### src/rtl/amdemod_pkg.sv
// Shared constants and types for the AM demodulator tuning sequencer.
package amdemod_pkg;

  // Demod register map
  localparam logic [1:0] DM_GAIN    = 2'd0;
  localparam logic [1:0] DM_PLL     = 2'd1;
  localparam logic [1:0] DM_FILTER  = 2'd2;
  localparam logic [1:0] DM_LGCOEFF = 2'd3;

  localparam int unsigned FILTER_RESET_BIT = 31;
  localparam int unsigned DM_DW            = 32;

  // Host register map
  localparam logic [1:0] HR_CTRL      = 2'd0;
  localparam logic [1:0] HR_BASE_STEP = 2'd1;
  localparam logic [1:0] HR_STEP_INC  = 2'd2;
  localparam logic [1:0] HR_TIMEOUT   = 2'd3;

  typedef enum logic [3:0] {
    ST_IDLE    = 4'd0,
    ST_RST_FIL = 4'd1,
    ST_COEF    = 4'd2,
    ST_LGC     = 4'd3,
    ST_STEP    = 4'd4,
    ST_WAIT    = 4'd5,
    ST_LOCKED  = 4'd6,
    ST_FAIL    = 4'd7
  } seq_state_t;

  // One demod bus write
  typedef struct packed {
    logic [1:0]       addr;
    logic [DM_DW-1:0] data;
  } dm_wr_t;

endpackage

### src/rtl/amdemod_bus_wr.sv
// Single-outstanding write master for the demod bus: holds stb until ack.
module amdemod_bus_wr
  import amdemod_pkg::*;
(
  input  logic             i_clk,
  input  logic             i_reset_n,
  input  logic             req,
  input  logic [1:0]       req_addr,
  input  logic [DM_DW-1:0] req_data,
  input  logic             ack,
  output logic             stb,
  output logic [1:0]       bus_addr,
  output logic [DM_DW-1:0] bus_data,
  output logic             done_c
);

  // Latch a request when idle; drop strobe on the acking cycle
  always_ff @(posedge i_clk or negedge i_reset_n) begin
    if (!i_reset_n) begin
      stb      <= 1'b0;
      bus_addr <= '0;
      bus_data <= '0;
    end else if (stb) begin
      if (ack) stb <= 1'b0;
    end else if (req) begin
      stb      <= 1'b1;
      bus_addr <= req_addr;
      bus_data <= req_data;
    end
  end

  // Acks with nothing outstanding never complete a write
  assign done_c = stb & ack;

endmodule

### src/rtl/amdemod_tune_seq.sv
// Configuration sequencer: filter reload, PLL loop coefficient, step sweep until lock.
module amdemod_tune_seq
  import amdemod_pkg::*;
#(
  parameter int unsigned NCOEFFS   = 666,
  parameter int unsigned NSWEEP    = 16,
  parameter int unsigned LOCK_HOLD = 1024,
  parameter int unsigned PLL_PHASE = 20,
  localparam int unsigned CA = (NCOEFFS > 1) ? $clog2(NCOEFFS) : 1
)(
  input  logic          i_clk,
  input  logic          i_reset_n,
  input  logic          i_wb_cyc,
  input  logic          i_wb_stb,
  input  logic          i_wb_we,
  input  logic [1:0]    i_wb_addr,
  input  logic [31:0]   i_wb_data,
  input  logic [3:0]    i_wb_sel,
  output logic          o_wb_stall,
  output logic          o_wb_ack,
  output logic [31:0]   o_wb_data,
  output logic [CA-1:0] o_coef_addr,
  input  logic [15:0]   i_coef_data,
  output logic          o_dm_stb,
  output logic [1:0]    o_dm_addr,
  output logic [31:0]   o_dm_data,
  input  logic          i_dm_ack,
  input  logic          i_pll_locked,
  output logic          o_busy,
  output logic          o_locked
);

  localparam int unsigned SW = PLL_PHASE - 1;
  localparam int unsigned KW = (NSWEEP > 1) ? $clog2(NSWEEP) : 1;
  localparam int unsigned HW = $clog2(LOCK_HOLD + 1);
  localparam int unsigned PAD = 32 - PLL_PHASE;

  // Host-visible shadow registers
  logic [SW-1:0] base_step_r, step_inc_r;
  logic [31:0]   timeout_r;
  logic [4:0]    lgcoeff_r;

  // Sequencer state
  seq_state_t    state;
  logic [KW-1:0] k;
  logic [SW-1:0] step_acc, step_inc_a;
  logic [31:0]   timeout_a, timer;
  logic [HW-1:0] hold;
  logic          coef_wait, wr_issued, wr_req, abort_pend, fail_r;
  dm_wr_t        wr_pay;

  logic          wr_done_c, host_wr_c, start_c, abort_c, seq_idle_c;
  logic [31:0]   rd_mux_c, timer_nx_c;
  logic [HW-1:0] hold_nx_c;
  logic          unused_sel;

  assign o_wb_stall = 1'b0;
  assign unused_sel = ^i_wb_sel;

  assign host_wr_c  = i_wb_cyc & i_wb_stb & i_wb_we;
  assign abort_c    = host_wr_c & (i_wb_addr == HR_CTRL) & i_wb_data[1];
  assign start_c    = host_wr_c & (i_wb_addr == HR_CTRL) & i_wb_data[0] & ~i_wb_data[1];
  assign seq_idle_c = (state == ST_IDLE) | (state == ST_LOCKED) | (state == ST_FAIL);

  // Readback mux and WAIT-state counter increments
  always_comb begin
    rd_mux_c   = '0;
    timer_nx_c = timer + 32'd1;
    hold_nx_c  = i_pll_locked ? hold + HW'(1) : '0;
    case (i_wb_addr)
      HR_CTRL:      rd_mux_c = {16'h0, fail_r, o_locked, o_busy, 5'h0, state, 4'(k)};
      HR_BASE_STEP: rd_mux_c = 32'(base_step_r);
      HR_STEP_INC:  rd_mux_c = 32'(step_inc_r);
      default:      rd_mux_c = timeout_r;
    endcase
  end

  // Host register writes and single-cycle-latency acks
  always_ff @(posedge i_clk or negedge i_reset_n) begin
    if (!i_reset_n) begin
      base_step_r <= SW'(32'h0000_4000);
      step_inc_r  <= SW'(32'h0000_0400);
      timeout_r   <= 32'd1_000_000;
      lgcoeff_r   <= 5'd2;
      o_wb_ack    <= 1'b0;
      o_wb_data   <= '0;
    end else begin
      o_wb_ack <= i_wb_cyc & i_wb_stb;
      if (i_wb_cyc && i_wb_stb && !i_wb_we) o_wb_data <= rd_mux_c;
      if (host_wr_c) begin
        case (i_wb_addr)
          HR_CTRL:      lgcoeff_r   <= i_wb_data[12:8];
          HR_BASE_STEP: base_step_r <= SW'(i_wb_data);
          HR_STEP_INC:  step_inc_r  <= SW'(i_wb_data);
          default:      timeout_r   <= i_wb_data;
        endcase
      end
    end
  end

  // Sequencer FSM; abort drains any outstanding demod write before IDLE
  always_ff @(posedge i_clk or negedge i_reset_n) begin
    if (!i_reset_n) begin
      state       <= ST_IDLE;
      k           <= '0;
      step_acc    <= '0;
      step_inc_a  <= '0;
      timeout_a   <= 32'd1;
      timer       <= '0;
      hold        <= '0;
      coef_wait   <= 1'b0;
      wr_issued   <= 1'b0;
      wr_req      <= 1'b0;
      wr_pay      <= '0;
      abort_pend  <= 1'b0;
      fail_r      <= 1'b0;
      o_locked    <= 1'b0;
      o_busy      <= 1'b0;
      o_coef_addr <= '0;
    end else begin
      wr_req <= 1'b0;
      if (abort_c) begin
        abort_pend <= 1'b1;
        o_locked   <= 1'b0;
        fail_r     <= 1'b0;
      end
      if (abort_pend) begin
        if (!wr_issued || wr_done_c) begin
          state      <= ST_IDLE;
          abort_pend <= 1'b0;
          wr_issued  <= 1'b0;
          o_busy     <= 1'b0;
        end
      end else begin
        case (state)
          ST_RST_FIL: begin
            if (!wr_issued) begin
              wr_req      <= 1'b1;
              wr_pay.addr <= DM_FILTER;
              wr_pay.data <= 32'(1) << FILTER_RESET_BIT;
              wr_issued   <= 1'b1;
            end else if (wr_done_c) begin
              wr_issued   <= 1'b0;
              o_coef_addr <= '0;
              coef_wait   <= 1'b0;
              state       <= ST_COEF;
            end
          end
          ST_COEF: begin
            // Memory data lands one cycle after the address, so wait a cycle first
            if (!wr_issued) begin
              if (coef_wait) begin
                wr_req      <= 1'b1;
                wr_pay.addr <= DM_FILTER;
                wr_pay.data <= {16'h0, i_coef_data};
                wr_issued   <= 1'b1;
                coef_wait   <= 1'b0;
              end else begin
                coef_wait <= 1'b1;
              end
            end else if (wr_done_c) begin
              wr_issued <= 1'b0;
              if (o_coef_addr == CA'(NCOEFFS - 1)) state <= ST_LGC;
              else o_coef_addr <= o_coef_addr + CA'(1);
            end
          end
          ST_LGC: begin
            if (!wr_issued) begin
              wr_req      <= 1'b1;
              wr_pay.addr <= DM_LGCOEFF;
              wr_pay.data <= {27'h0, lgcoeff_r};
              wr_issued   <= 1'b1;
            end else if (wr_done_c) begin
              wr_issued <= 1'b0;
              state     <= ST_STEP;
            end
          end
          ST_STEP: begin
            if (!wr_issued) begin
              wr_req      <= 1'b1;
              wr_pay.addr <= DM_PLL;
              wr_pay.data <= {1'b0, step_acc, {PAD{1'b0}}};
              wr_issued   <= 1'b1;
            end else if (wr_done_c) begin
              wr_issued <= 1'b0;
              timer     <= '0;
              hold      <= '0;
              state     <= ST_WAIT;
            end
          end
          ST_WAIT: begin
            timer <= timer_nx_c;
            hold  <= hold_nx_c;
            // Lock takes priority over a simultaneous timeout
            if (hold_nx_c == HW'(LOCK_HOLD)) begin
              state    <= ST_LOCKED;
              o_locked <= 1'b1;
              o_busy   <= 1'b0;
            end else if (timer_nx_c == timeout_a) begin
              if (k == KW'(NSWEEP - 1)) begin
                state  <= ST_FAIL;
                fail_r <= 1'b1;
                o_busy <= 1'b0;
              end else begin
                k        <= k + KW'(1);
                step_acc <= step_acc + step_inc_a;
                state    <= ST_STEP;
              end
            end
          end
          default: ;
        endcase
        if (start_c && seq_idle_c) begin
          state       <= ST_RST_FIL;
          o_busy      <= 1'b1;
          o_locked    <= 1'b0;
          fail_r      <= 1'b0;
          k           <= '0;
          step_acc    <= base_step_r;
          step_inc_a  <= step_inc_r;
          timeout_a   <= (timeout_r == 32'd0) ? 32'd1 : timeout_r;
          o_coef_addr <= '0;
          coef_wait   <= 1'b0;
          wr_issued   <= 1'b0;
        end
      end
    end
  end

  amdemod_bus_wr u_bus_wr (
    .i_clk     (i_clk),
    .i_reset_n (i_reset_n),
    .req       (wr_req),
    .req_addr  (wr_pay.addr),
    .req_data  (wr_pay.data),
    .ack       (i_dm_ack),
    .stb       (o_dm_stb),
    .bus_addr  (o_dm_addr),
    .bus_data  (o_dm_data),
    .done_c    (wr_done_c)
  );

endmodule

### config.mk
export PLATFORM = ihp-sg13g2
export DESIGN_NAME = amdemod_tune_seq
export DESIGN_NICKNAME = d
export VERILOG_FILES = /design/src/rtl/amdemod_pkg.sv /design/src/rtl/amdemod_bus_wr.sv /design/src/rtl/amdemod_tune_seq.sv
export SDC_FILE = /design/constraint.sdc
export NUM_CORES = 1
export LEC_CHECK = 0
export BUFFER_PORTS_ARGS = -buffer_cell sg13g2_buf_2
export CAP_MARGIN = 20
export CORE_AREA = 18 18 273 251
export CTS_CLUSTER_SIZE = 6
export DETAILED_ROUTE_END_ITERATION = 10
export DIE_AREA = 0 0 291 269
export PLACE_DENSITY_LB_ADDON = 0.12
export SLEW_MARGIN = 15
export SYNTH_ARGS = -nofsm -noshare
export SYNTH_HDL_FRONTEND = slang
export SYNTH_SLANG_ARGS = --single-unit
### constraint.sdc
create_clock -name i_clk -period 4.3 [get_ports i_clk]
set_clock_uncertainty 0.2 [all_clocks]
set_input_delay 0.215 -clock i_clk [delete_from_list [all_inputs] [get_ports i_clk]]
set_output_delay 0.215 -clock i_clk [all_outputs]
set_load 0.02 [all_outputs]
==> flow_summary.toml, run 1 <==
[worst_setup_path]
cp.required_ns = 4.30
critPathMaxFanout = 8
cpMaxStageDelayCell = "o21ai_1"
cp_num_buf_inv = 3
arrival_ns = 3.68
critPathMaxStageDelay_ns = 0.57
crit_path_frequent_cell = "o21ai_1"
path_class = "reg -> reg"
start_kind = "flip-flop"
cp_top_family = "simple AND/OR/NAND/NOR gates"
crit_chain = "nand3_1 -> nor4_2 -> buf_1 -> nand3_1 -> o21ai_1 -> a22oi_1 -> nor4_2 -> nand4_1 -> o21ai_1 -> buf_8 -> buf_2 -> o21ai_1 -> a22oi_1"
end_kind = "flip-flop"

[route]
num_vias = 12300
avgRoutedWirePerCell_um = 30.7
ant_nets = 0
drt_first_iter_violations = 622
via_per_inst = 6.50
dr.pass1.iters = 6
wl_um = 58300
drc_errors = 0

[die]
ioPinCount = 142
coreArea_mm2 = 0.0587
die_h_um = 269
initial_utilization_pct = 49.3
die_area_mm2 = 0.0783
tap_cells = 0
die_w_um = 291
num_rows = 61

[power]
seqPwrFrac_pct = 52.3
p_leak_nw = 1790
combinationalPowerShare_pct = 18.0
pwr-share-clk_pct = 29.7
powerDensity_mw_per_mm2 = 299
internal-power_w = 0.00769
power.switching_w = 0.00237
ir_drop_v = 0.00483
swShare_pct = 23.6
fin_total_pwr_w = 0.0101

[timing]
clock.fmax_mhz = 272
finalSetupViolCount = 0
drv_fanout = 0
max_slew.worst_pin.slew_ns = 0.589
final.min_clock_period_ns = 3.68
hold_viol = 0
tns_ns = 0
slew_headroom_pct = 76.5
fin_crit_sh_pct = 85.6
rsz0062_at_grt = "no"
finalMaxSlewViolations = 0

[synthesis]
ys_types = 36
yosys-top-cells-area = "dfrbpq_1 (53%), mux2_1 (8.4%), o21ai_1 (7.0%)"
ys.flop_type = "dfrbpq_1"
syn_inst = 1632
yosysWarnings = 1
synth_nets = 1693
netlist_area_mm2 = 0.0289
yosys.area.top_type = "dfrbpq_1"
post-synth-top-area-fraction_pct = 53.2
avgSynthCellArea_um2 = 17.7
synth-seq-cells = 314
yosysSeqAreaShare_pct = 53.2

[clock_network]
cts_tree = "done"
numCtsBuffers = 62
clockBufferDepth = 3
insertion_delay_ns = 0.33
clkSinkCount = 314
clockRootBuffer = "buf_8"
h-tree-depth = 3
clk_pin_slew_worst_paths_ns = 0.03

[place]
port_buffers = 136
gp_congestion = 0.509
dp.final_hpwl_um = 44500

[global_route]
grt_use_total_pct = 9.66
first_global_vias = 13000
grt_pass1_wl_um = 90400
antenna_found_initial = 0
grt_max_degree = 9
gr-total-overflow = 0

[cells_and_area]
finalNetCount = 1957
seq_area_mm2 = 0.0154
multi_input_area_mm2 = 0.0116
layout-area-overhead-vs-synth_pct = 16.4
n_fill_cell = 3065
diodes = 0
drive_above_1_share_pct = 11.2

[min_path]
hp-class = "in -> reg"

[job]
cap_violations = 0

[run_status]
outcome = "finished clean"
-- repair_timing --
action,4_1_cts,5_1_grt
hold buffers,55,0
resized for setup,0,0
hold endpoints to repair,99,0
setup buffers,0,0
-- tightest hold or removal path, cell delays in order --
cell and delay [ns]:
buf_2 0.06, and2_1 0.08, nand2b_1 0.11, o21ai_1 0.08
-- path summary, 6_finish.rpt --
path	start	to	slack [ns]	depth (start not counted)
setup / recovery	timer[2]$_DFFE_PN0P_	step_acc[8]$_DFFE_PN0P_	0.62	13
max in group asynchronous	i_reset_n	timeout_r[23]$_DFFE_PN0P_	2.82	6
min in group asynchronous	i_reset_n	u_bus_wr.bus_data[24]$_DFFE_PN0P_	0.10	2
hold / removal	i_wb_stb	o_wb_data[10]$_DFFE_PN0P_	0.06	4
hold reg to reg	u_bus_wr.bus_data[3]$_DFFE_PN0P_	u_bus_wr.bus_data[3]$_DFFE_PN0P_	0.08	2
setup reg to reg	timer[2]$_DFFE_PN0P_	step_acc[8]$_DFFE_PN0P_	0.62	13
-- power groups by stage --
stage	clock, W	sequential (W)	combinational [W]
floorplan	0	0.00517	0.00130
global placement	0	0.00528	0.00174
detailed placement	0	0.00529	0.00178
CTS	0.00300	0.00527	0.00182
global route	0.00311	0.00533	0.00203
finish	0.00299	0.00526	0.00181
-- per-stage QoR --
| step | util [%] | worst slack (ns) | instance area, um2 | instances | hold WS (ns) |
|---|---|---|---|---|---|
| after global placement | 51.1 | 0.795 | 30000 | 1777 | 0.0714 |
| after detailed placement | 51.1 | 0.672 | 30000 | 1777 | 0.0768 |
| after CTS | 57.3 | 0.625 | 33600 | 1898 | 0.0170 |
| after global routing | 57.3 | 0.356 | 33600 | 1898 | 0.0442 |
| after floorplan | - | 1.86 | 28900 | 1632 | 0.0697 |
| final | 57.3 | 0.618 | 33600 | 1898 | 0.0551 |
-- layout by cell type (no fill, tap or decap), types with 20 or more instances in the layout --
cell           count
nand3_1           75
nand2_1          149
dlygate4sd3_1     55
a22oi_1           43
nand4_1           20
nor2_1            95
nor3_1            37
buf_16            56
inv_1             92
a21o_1            21
nor4_1            22
nand2b_1          20
a21oi_1           73
dfrbpq_1         314
buf_1            157
buf_2            139
mux2_1           134
o21ai_1          222
xnor2_1           47
-- Yosys cell counts, types with 12 or more instances --
cell type and count:
and2_1 19, o21ai_1 222, a21o_1 21, nand2b_1 20, mux2_1 134, inv_1 92, a21oi_1 73, buf_1 124
and4_1 12, buf_2 16, nand4_1 20, xnor2_1 47, nor3_1 37, nand2_1 149, nor4_1 22, dfrbpq_1 314
nand3b_1 13, xor2_1 15, nor2_1 95, a22oi_1 43, nand3_1 75
-- metal layers --
metal | share of wire (%) | global-route usage, % | wire length (um)
Metal2 | 51 | 22.5 | 29400
Metal3 | 47 | 16.5 | 27500
Metal4 | 2.2 | 0.285 | 1310
Metal5 | 0.021 | 0 | 12
-- layout make-up --
| cell class | instances | area share [%] |
|---|---|---|
| tie cells | 1 | 0.0216 |
| inverters | 93 | 1.54 |
| clock buffers | 65 | 8.18 |
| clock inverters | 1 | 0.0324 |
| multi-input cells | 1072 | 34.6 |
| repair buffers | 352 | 9.88 |
| flip-flops and latches | 314 | 45.7 |
-- flip-flops by register name, summed over array words and instances (netlist names), 4 cells and up --
register,count
base_step_r,19
k,4
wr_pay,34
o_coef_addr,10
lgcoeff_r,5
o_wb_data,32
step_inc_r,19
step_acc,19
u_bus_wr.bus_data,32
step_inc_a,19
timer,32
timeout_a,32
hold,11
timeout_r,32
-- logic make-up (layout without fill, tap and decap cells) --
| kind of cell | count (synthesis) | after routing | synth area share, % |
|---|---|---|---|
| other | 1 | 1 | 0.0251 |
| AOI/OAI and AO/OA | 369 | 369 | 12.3 |
| buffers and inverters | 245 | 511 | 6.45 |
| xor gates and xnor gates | 62 | 62 | 3.11 |
| DFF | 314 | 314 | 53.2 |
| and+or+nand+nor | 497 | 497 | 15.1 |
| muxes | 144 | 144 | 9.73 |
Power figures use the tool's default switching activity.
==> run 2, diff against run 1 <==
--- a/config.mk
+++ b/config.mk
@@ -8,6 +8,7 @@
 export BUFFER_PORTS_ARGS = -buffer_cell sg13g2_buf_2
 export CAP_MARGIN = 20
 export CORE_AREA = 18 18 273 251
+export CTS_BUF_LIST = sg13g2_buf_4 sg13g2_buf_8
 export CTS_CLUSTER_SIZE = 6
 export DETAILED_ROUTE_END_ITERATION = 10
 export DIE_AREA = 0 0 291 269
==> run 2 against run 1 <==
Net effect:
- cell area fell by 4.0%
- critical path depth unchanged
- non-clock buffer count down 7
- cell count shrank 0.37%
- first-iteration DRC count is 2.4% higher
- sequential power about the same
- via count is 0.25% lower
- routed wire length shrank 0.33%
==> flow_summary.toml, run 2 (synthesized netlist as in run 1, its figures left out) <==
[run_status]
outcome = "finished clean"

[route]
num_vias = 12300
drc_errors = 0
ant_nets = 0
wl_metal2_um = 29500
avgRoutedWirePerCell_um = 30.7
wl_metal4_um = 1150
highest-signal-layer = "Metal5"
wl_um = 58100
wl_metal3_um = 27400
dr.pass1.iters = 5
drt_first_iter_violations = 637
via_per_inst = 6.51

[worst_setup_path]
cp-startpoint = "timer[2]$_DFFE_PN0P_"
arrival_ns = 3.63
r2r_slack_ns = 0.63
path_class = "reg -> reg"
cp.required_ns = 4.26
start_kind = "flip-flop"
end_kind = "flip-flop"
critPathMaxFanout = 8
timing.rr.start = "timer[2]$_DFFE_PN0P_"

[min_path]
hp-class = "in -> reg"
worstHoldStart = "i_wb_we"

[place]
place_inst = 1777
port_buffers = 136
gp_congestion = 0.509
dp.final_hpwl_um = 44500

[timing]
holdWs_ns = 0.0271
rsz0062_at_grt = "no"
tns_ns = 0
finalSetupViolCount = 0
hold_viol = 0
clock.fmax_mhz = 273
fin_crit_sh_pct = 85.3
finalMaxSlewViolations = 0
max_slew.worst_pin.slew_ns = 0.592
slew_headroom_pct = 76.4
drv_fanout = 0
final.min_clock_period_ns = 3.67

[die]
die_h_um = 269
die_area_mm2 = 0.0783
die_w_um = 291
coreArea_mm2 = 0.0587
ioPinCount = 142
initial_utilization_pct = 49.3
tap_cells = 0
num_rows = 61

[clock_network]
insertion_delay_ns = 0.30
cts_setup_buffers = 0
cts_tree = "done"
clkSinkCount = 314
post_cts_resized = 0
clockBufferDepth = 3
h-tree-depth = 3
clockRootBuffer = "buf_8"
numCtsBuffers = 62
clk_pin_slew_worst_paths_ns = 0.03

[cells_and_area]
diodes = 0
final_cell_count_no_fill = 1891
largest_reg_flops = 34
finalNetCount = 1950
layout-area-overhead-vs-synth_pct = 11.8
final_common_cell = "dfrbpq_1"
top_register = "wr_pay"
drive_above_1_share_pct = 11.3
multi_input_area_mm2 = 0.0116
final_cell_mix = "dfrbpq_1 (314), o21ai_1 (222), buf_1 (157)"
n_fill_cell = 3181
seq_area_mm2 = 0.0154

[global_route]
grt_max_degree = 9
grt_pass1_wl_um = 89800
grt_use_total_pct = 9.60
gr-total-overflow = 0
antenna_found_initial = 0
first_global_vias = 12900

[power]
powerDensity_mw_per_mm2 = 277
fin_total_pwr_w = 0.00896
ir_drop_v = 0.00456
p_leak_nw = 1830

[job]
cap_violations = 0
[run 2: critical path, stage by stage (launching register included)]
cell      delay, ns
dfrbpq_1       0.25
nand3_1        0.34
nor4_2         0.46
buf_1          0.23
nand3_1        0.23
o21ai_1        0.15
a22oi_1        0.12
nor4_2         0.17
nand4_1        0.34
o21ai_1        0.54
buf_8          0.21
buf_2          0.13
o21ai_1        0.06
a22oi_1        0.09
[run 2: path summary, 6_finish.rpt]
kind                       depth (start not counted)                                end
hold reg to reg                                    2   u_bus_wr.bus_data[3]$_DFFE_PN0P_
max in group asynchronous                          6          timeout_r[27]$_DFFE_PN0P_
setup / recovery                                  13            step_acc[9]$_DFFE_PN0P_
hold / removal                                     3          o_wb_data[10]$_DFFE_PN0P_
setup reg to reg                                  13            step_acc[9]$_DFFE_PN0P_
min in group asynchronous                          2  u_bus_wr.bus_data[24]$_DFFE_PN0P_
[run 2: what timing repair did]
| action | CTS | global route |
|---|---|---|
| endpoints found under the setup margin | 0 | 0 |
| endpoints found under the hold margin | 88 | 1 |
| hold buffers | 47 | 1 |
[run 2: power breakdown]
group	switching, W	internal, W	total, W
registers	0.000406	0.00485	0.00526
clock network	0.000790	0.00111	0.00190
logic	0.00101	0.000797	0.00181
[run 2: area by class of cell]
| type | instances | share of cell area, % |
|---|---|---|
| Clock buffer | 65 | 4.75 |
| Sequential cell | 314 | 47.6 |
| Inverter | 93 | 1.61 |
| Clock inverter | 1 | 0.0337 |
| Timing Repair Buffer | 345 | 9.93 |
| Multi-Input combinational cell | 1072 | 36.0 |
| Tie cell | 1 | 0.0225 |
[run 2: metal layers]
layer | GRT usage [%] | vias up
Metal4 | 0.291 | 2
Metal5 | 0 | -
Metal1 | - | 6417
Metal2 | 22.3 | 5719
Metal3 | 16.4 | 177
[run 2: through the flow]
stage | setup WS, ns | util (%) | area, um2
after floorplan | 1.86 | - | 28900
after global placement | 0.795 | 51.1 | 30000
after detailed placement | 0.672 | 51.1 | 30000
after CTS | 0.631 | 55.0 | 32300
after global routing | 0.359 | 55.1 | 32300
final | 0.632 | 55.1 | 32300
==> run 3, diff against run 2 <==
--- a/config.mk
+++ b/config.mk
@@ -12,7 +12,7 @@
 export CTS_CLUSTER_SIZE = 6
 export DETAILED_ROUTE_END_ITERATION = 10
 export DIE_AREA = 0 0 291 269
-export PLACE_DENSITY_LB_ADDON = 0.12
+export PLACE_DENSITY_LB_ADDON = 0.25
 export SLEW_MARGIN = 15
 export SYNTH_ARGS = -nofsm -noshare
 export SYNTH_HDL_FRONTEND = slang
==> run 3 against run 2 <==
Net effect:
- combinational power hardly changed
- first-iteration DRC count is 21% higher
- die area stayed put
- maximum frequency is 3.3% higher
- worst hold slack better by 0.011 ns
- sequential share of layout area is 0.099 points lower
- utilization is 0.11 points higher
- via count is 2.0% higher
- non-clock buffer count is 6 higher
- global-route usage hardly changed
- setup slack better by 0.12 ns
- largest cell class unchanged
- highest routed layer unchanged
==> flow_summary.toml, run 3 (synthesized netlist as in run 1, its figures left out) <==
[clock_network]
clockBufferDepth = 3
clockRootBuffer = "buf_8"
cts_tree = "done"
clk_pin_slew_worst_paths_ns = 0.03
post_cts_resized = 0
clkSinkCount = 314
cts_setup_buffers = 0
h-tree-depth = 3
numCtsBuffers = 62
hold_buffers = 53
insertion_delay_ns = 0.31

[place]
place_area_mm2 = 0.0300
port_buffers = 136
gp_congestion = 0.496
dp.final_hpwl_um = 44400
place_inst = 1778

[cells_and_area]
diodes = 0
final_cell_mix = "dfrbpq_1 (314), o21ai_1 (222), buf_1 (162)"
largest_reg_flops = 34
final_common_cell = "dfrbpq_1"
top_register = "wr_pay"
post-route-util_pct = 55.2
finalNetCount = 1956
layout-area-overhead-vs-synth_pct = 12.0
final_cell_count_no_fill = 1897
n_fill_cell = 3133
drive_above_1_share_pct = 11.0
final_cell_area_mm2 = 0.0324

[route]
wl_metal2_um = 30600
via_per_inst = 6.62
drc_errors = 0
wl_metal3_um = 26400
avgRoutedWirePerCell_um = 30.7
num_vias = 12600
wl_um = 58200
ant_nets = 0
highest-signal-layer = "Metal5"
wl_metal4_um = 1160
dr.pass1.iters = 5
drt_first_iter_violations = 772

[timing]
drv_fanout = 0
rsz0062_at_grt = "no"
final.min_clock_period_ns = 3.55
tns_ns = 0
max_slew.worst_pin.slew_ns = 0.659
clock.fmax_mhz = 282
finalMaxSlewViolations = 0
fin_crit_sh_pct = 82.6
slew_headroom_pct = 73.7
hold_viol = 0
finalSetupViolCount = 0

[global_route]
grt_pass1_wl_um = 89600
grt_max_degree = 9
grt_use_total_pct = 9.59
gr-total-overflow = 0
first_global_vias = 12700
antenna_found_initial = 0

[worst_setup_path]
arrival_ns = 3.52
critPathMaxFanout = 8
start_kind = "flip-flop"
cp.required_ns = 4.27
path_class = "reg -> reg"
end_kind = "flip-flop"

[power]
powerDensity_mw_per_mm2 = 277
ir_drop_v = 0.00331
fin_total_pwr_w = 0.00896
p_leak_nw = 1840

[die]
ioPinCount = 142
tap_cells = 0
die_h_um = 269
initial_utilization_pct = 49.3
die_area_mm2 = 0.0783
num_rows = 61
coreArea_mm2 = 0.0587
die_w_um = 291

[job]
cap_violations = 0

[run_status]
outcome = "finished clean"

[min_path]
hp-class = "in -> reg"
==> run 3: changes by cell type in the layout (fill, tap and decap cells not counted) <==
cell,change
dlygate4sd3_1,+5
buf_1,+5
buf_2,-3
buf_8,-1
==> run 3: path summary, 6_finish.rpt <==
kind,start,end,slack (ns),cells past startpoint
max,timer[2]$_DFFE_PN0P_,step_acc[0]$_DFFE_PN0P_,0.75,13
min,i_coef_data[3],wr_pay[3]$_DFFE_PN0P_,0.04,4
max reg2reg,timer[2]$_DFFE_PN0P_,step_acc[0]$_DFFE_PN0P_,0.75,13
min reg2reg,u_bus_wr.bus_data[23]$_DFFE_PN0P_,u_bus_wr.bus_data[23]$_DFFE_PN0P_,0.08,2
max in group asynchronous,i_reset_n,u_bus_wr.bus_data[16]$_DFFE_PN0P_,2.31,7
min in group asynchronous,i_reset_n,o_wb_data[25]$_DFFE_PN0P_,0.27,2
==> run 3: metrics by stage <==
step	worst slack (ns)	hold slack, ns
floorplan	1.86	0.0697
global placement	0.863	0.0734
detailed placement	0.795	0.0752
CTS	0.785	0.00740
global route	0.427	0.0158
finish	0.750	0.0385
==> run 3: area by class of cell <==
| class | count | area, um2 | share of cell area [%] |
|---|---|---|---|
| repair buffers | 351 | 3270 | 10.1 |
| multi-input cells | 1072 | 11600 | 36.0 |
| tie cells | 1 | 7.26 | 0.0224 |
| flip-flops and latches | 314 | 15400 | 47.5 |
| inverters | 93 | 519 | 1.60 |
| clock buffers | 65 | 1530 | 4.74 |
| clock inverters | 1 | 10.9 | 0.0336 |
==> run 3: power breakdown <==
group | switching, W | internal (W)
logic | 0.00101 | 0.000799
registers | 0.000402 | 0.00485
clock network | 0.000783 | 0.00111
total | 0.00220 | 0.00676
==> run 3: worst max-delay path, cell delays in order (launching register included) <==
cell      delay, ns
dfrbpq_1       0.24
nand3_1        0.36
or4_1          0.38
nor4_1         0.27
and3_1         0.22
mux2_1         0.18
nor4_1         0.17
nand4_1        0.40
o21ai_1        0.19
buf_1          0.27
buf_1          0.21
buf_1          0.17
o21ai_1        0.08
a22oi_1        0.08
==> run 3: per-layer routing <==
layer | track usage, % | vias up
Metal5 | 0 | -
Metal2 | 23.6 | 5872
Metal1 | - | 6443
Metal4 | 0 | 2
Metal3 | 15.6 | 246
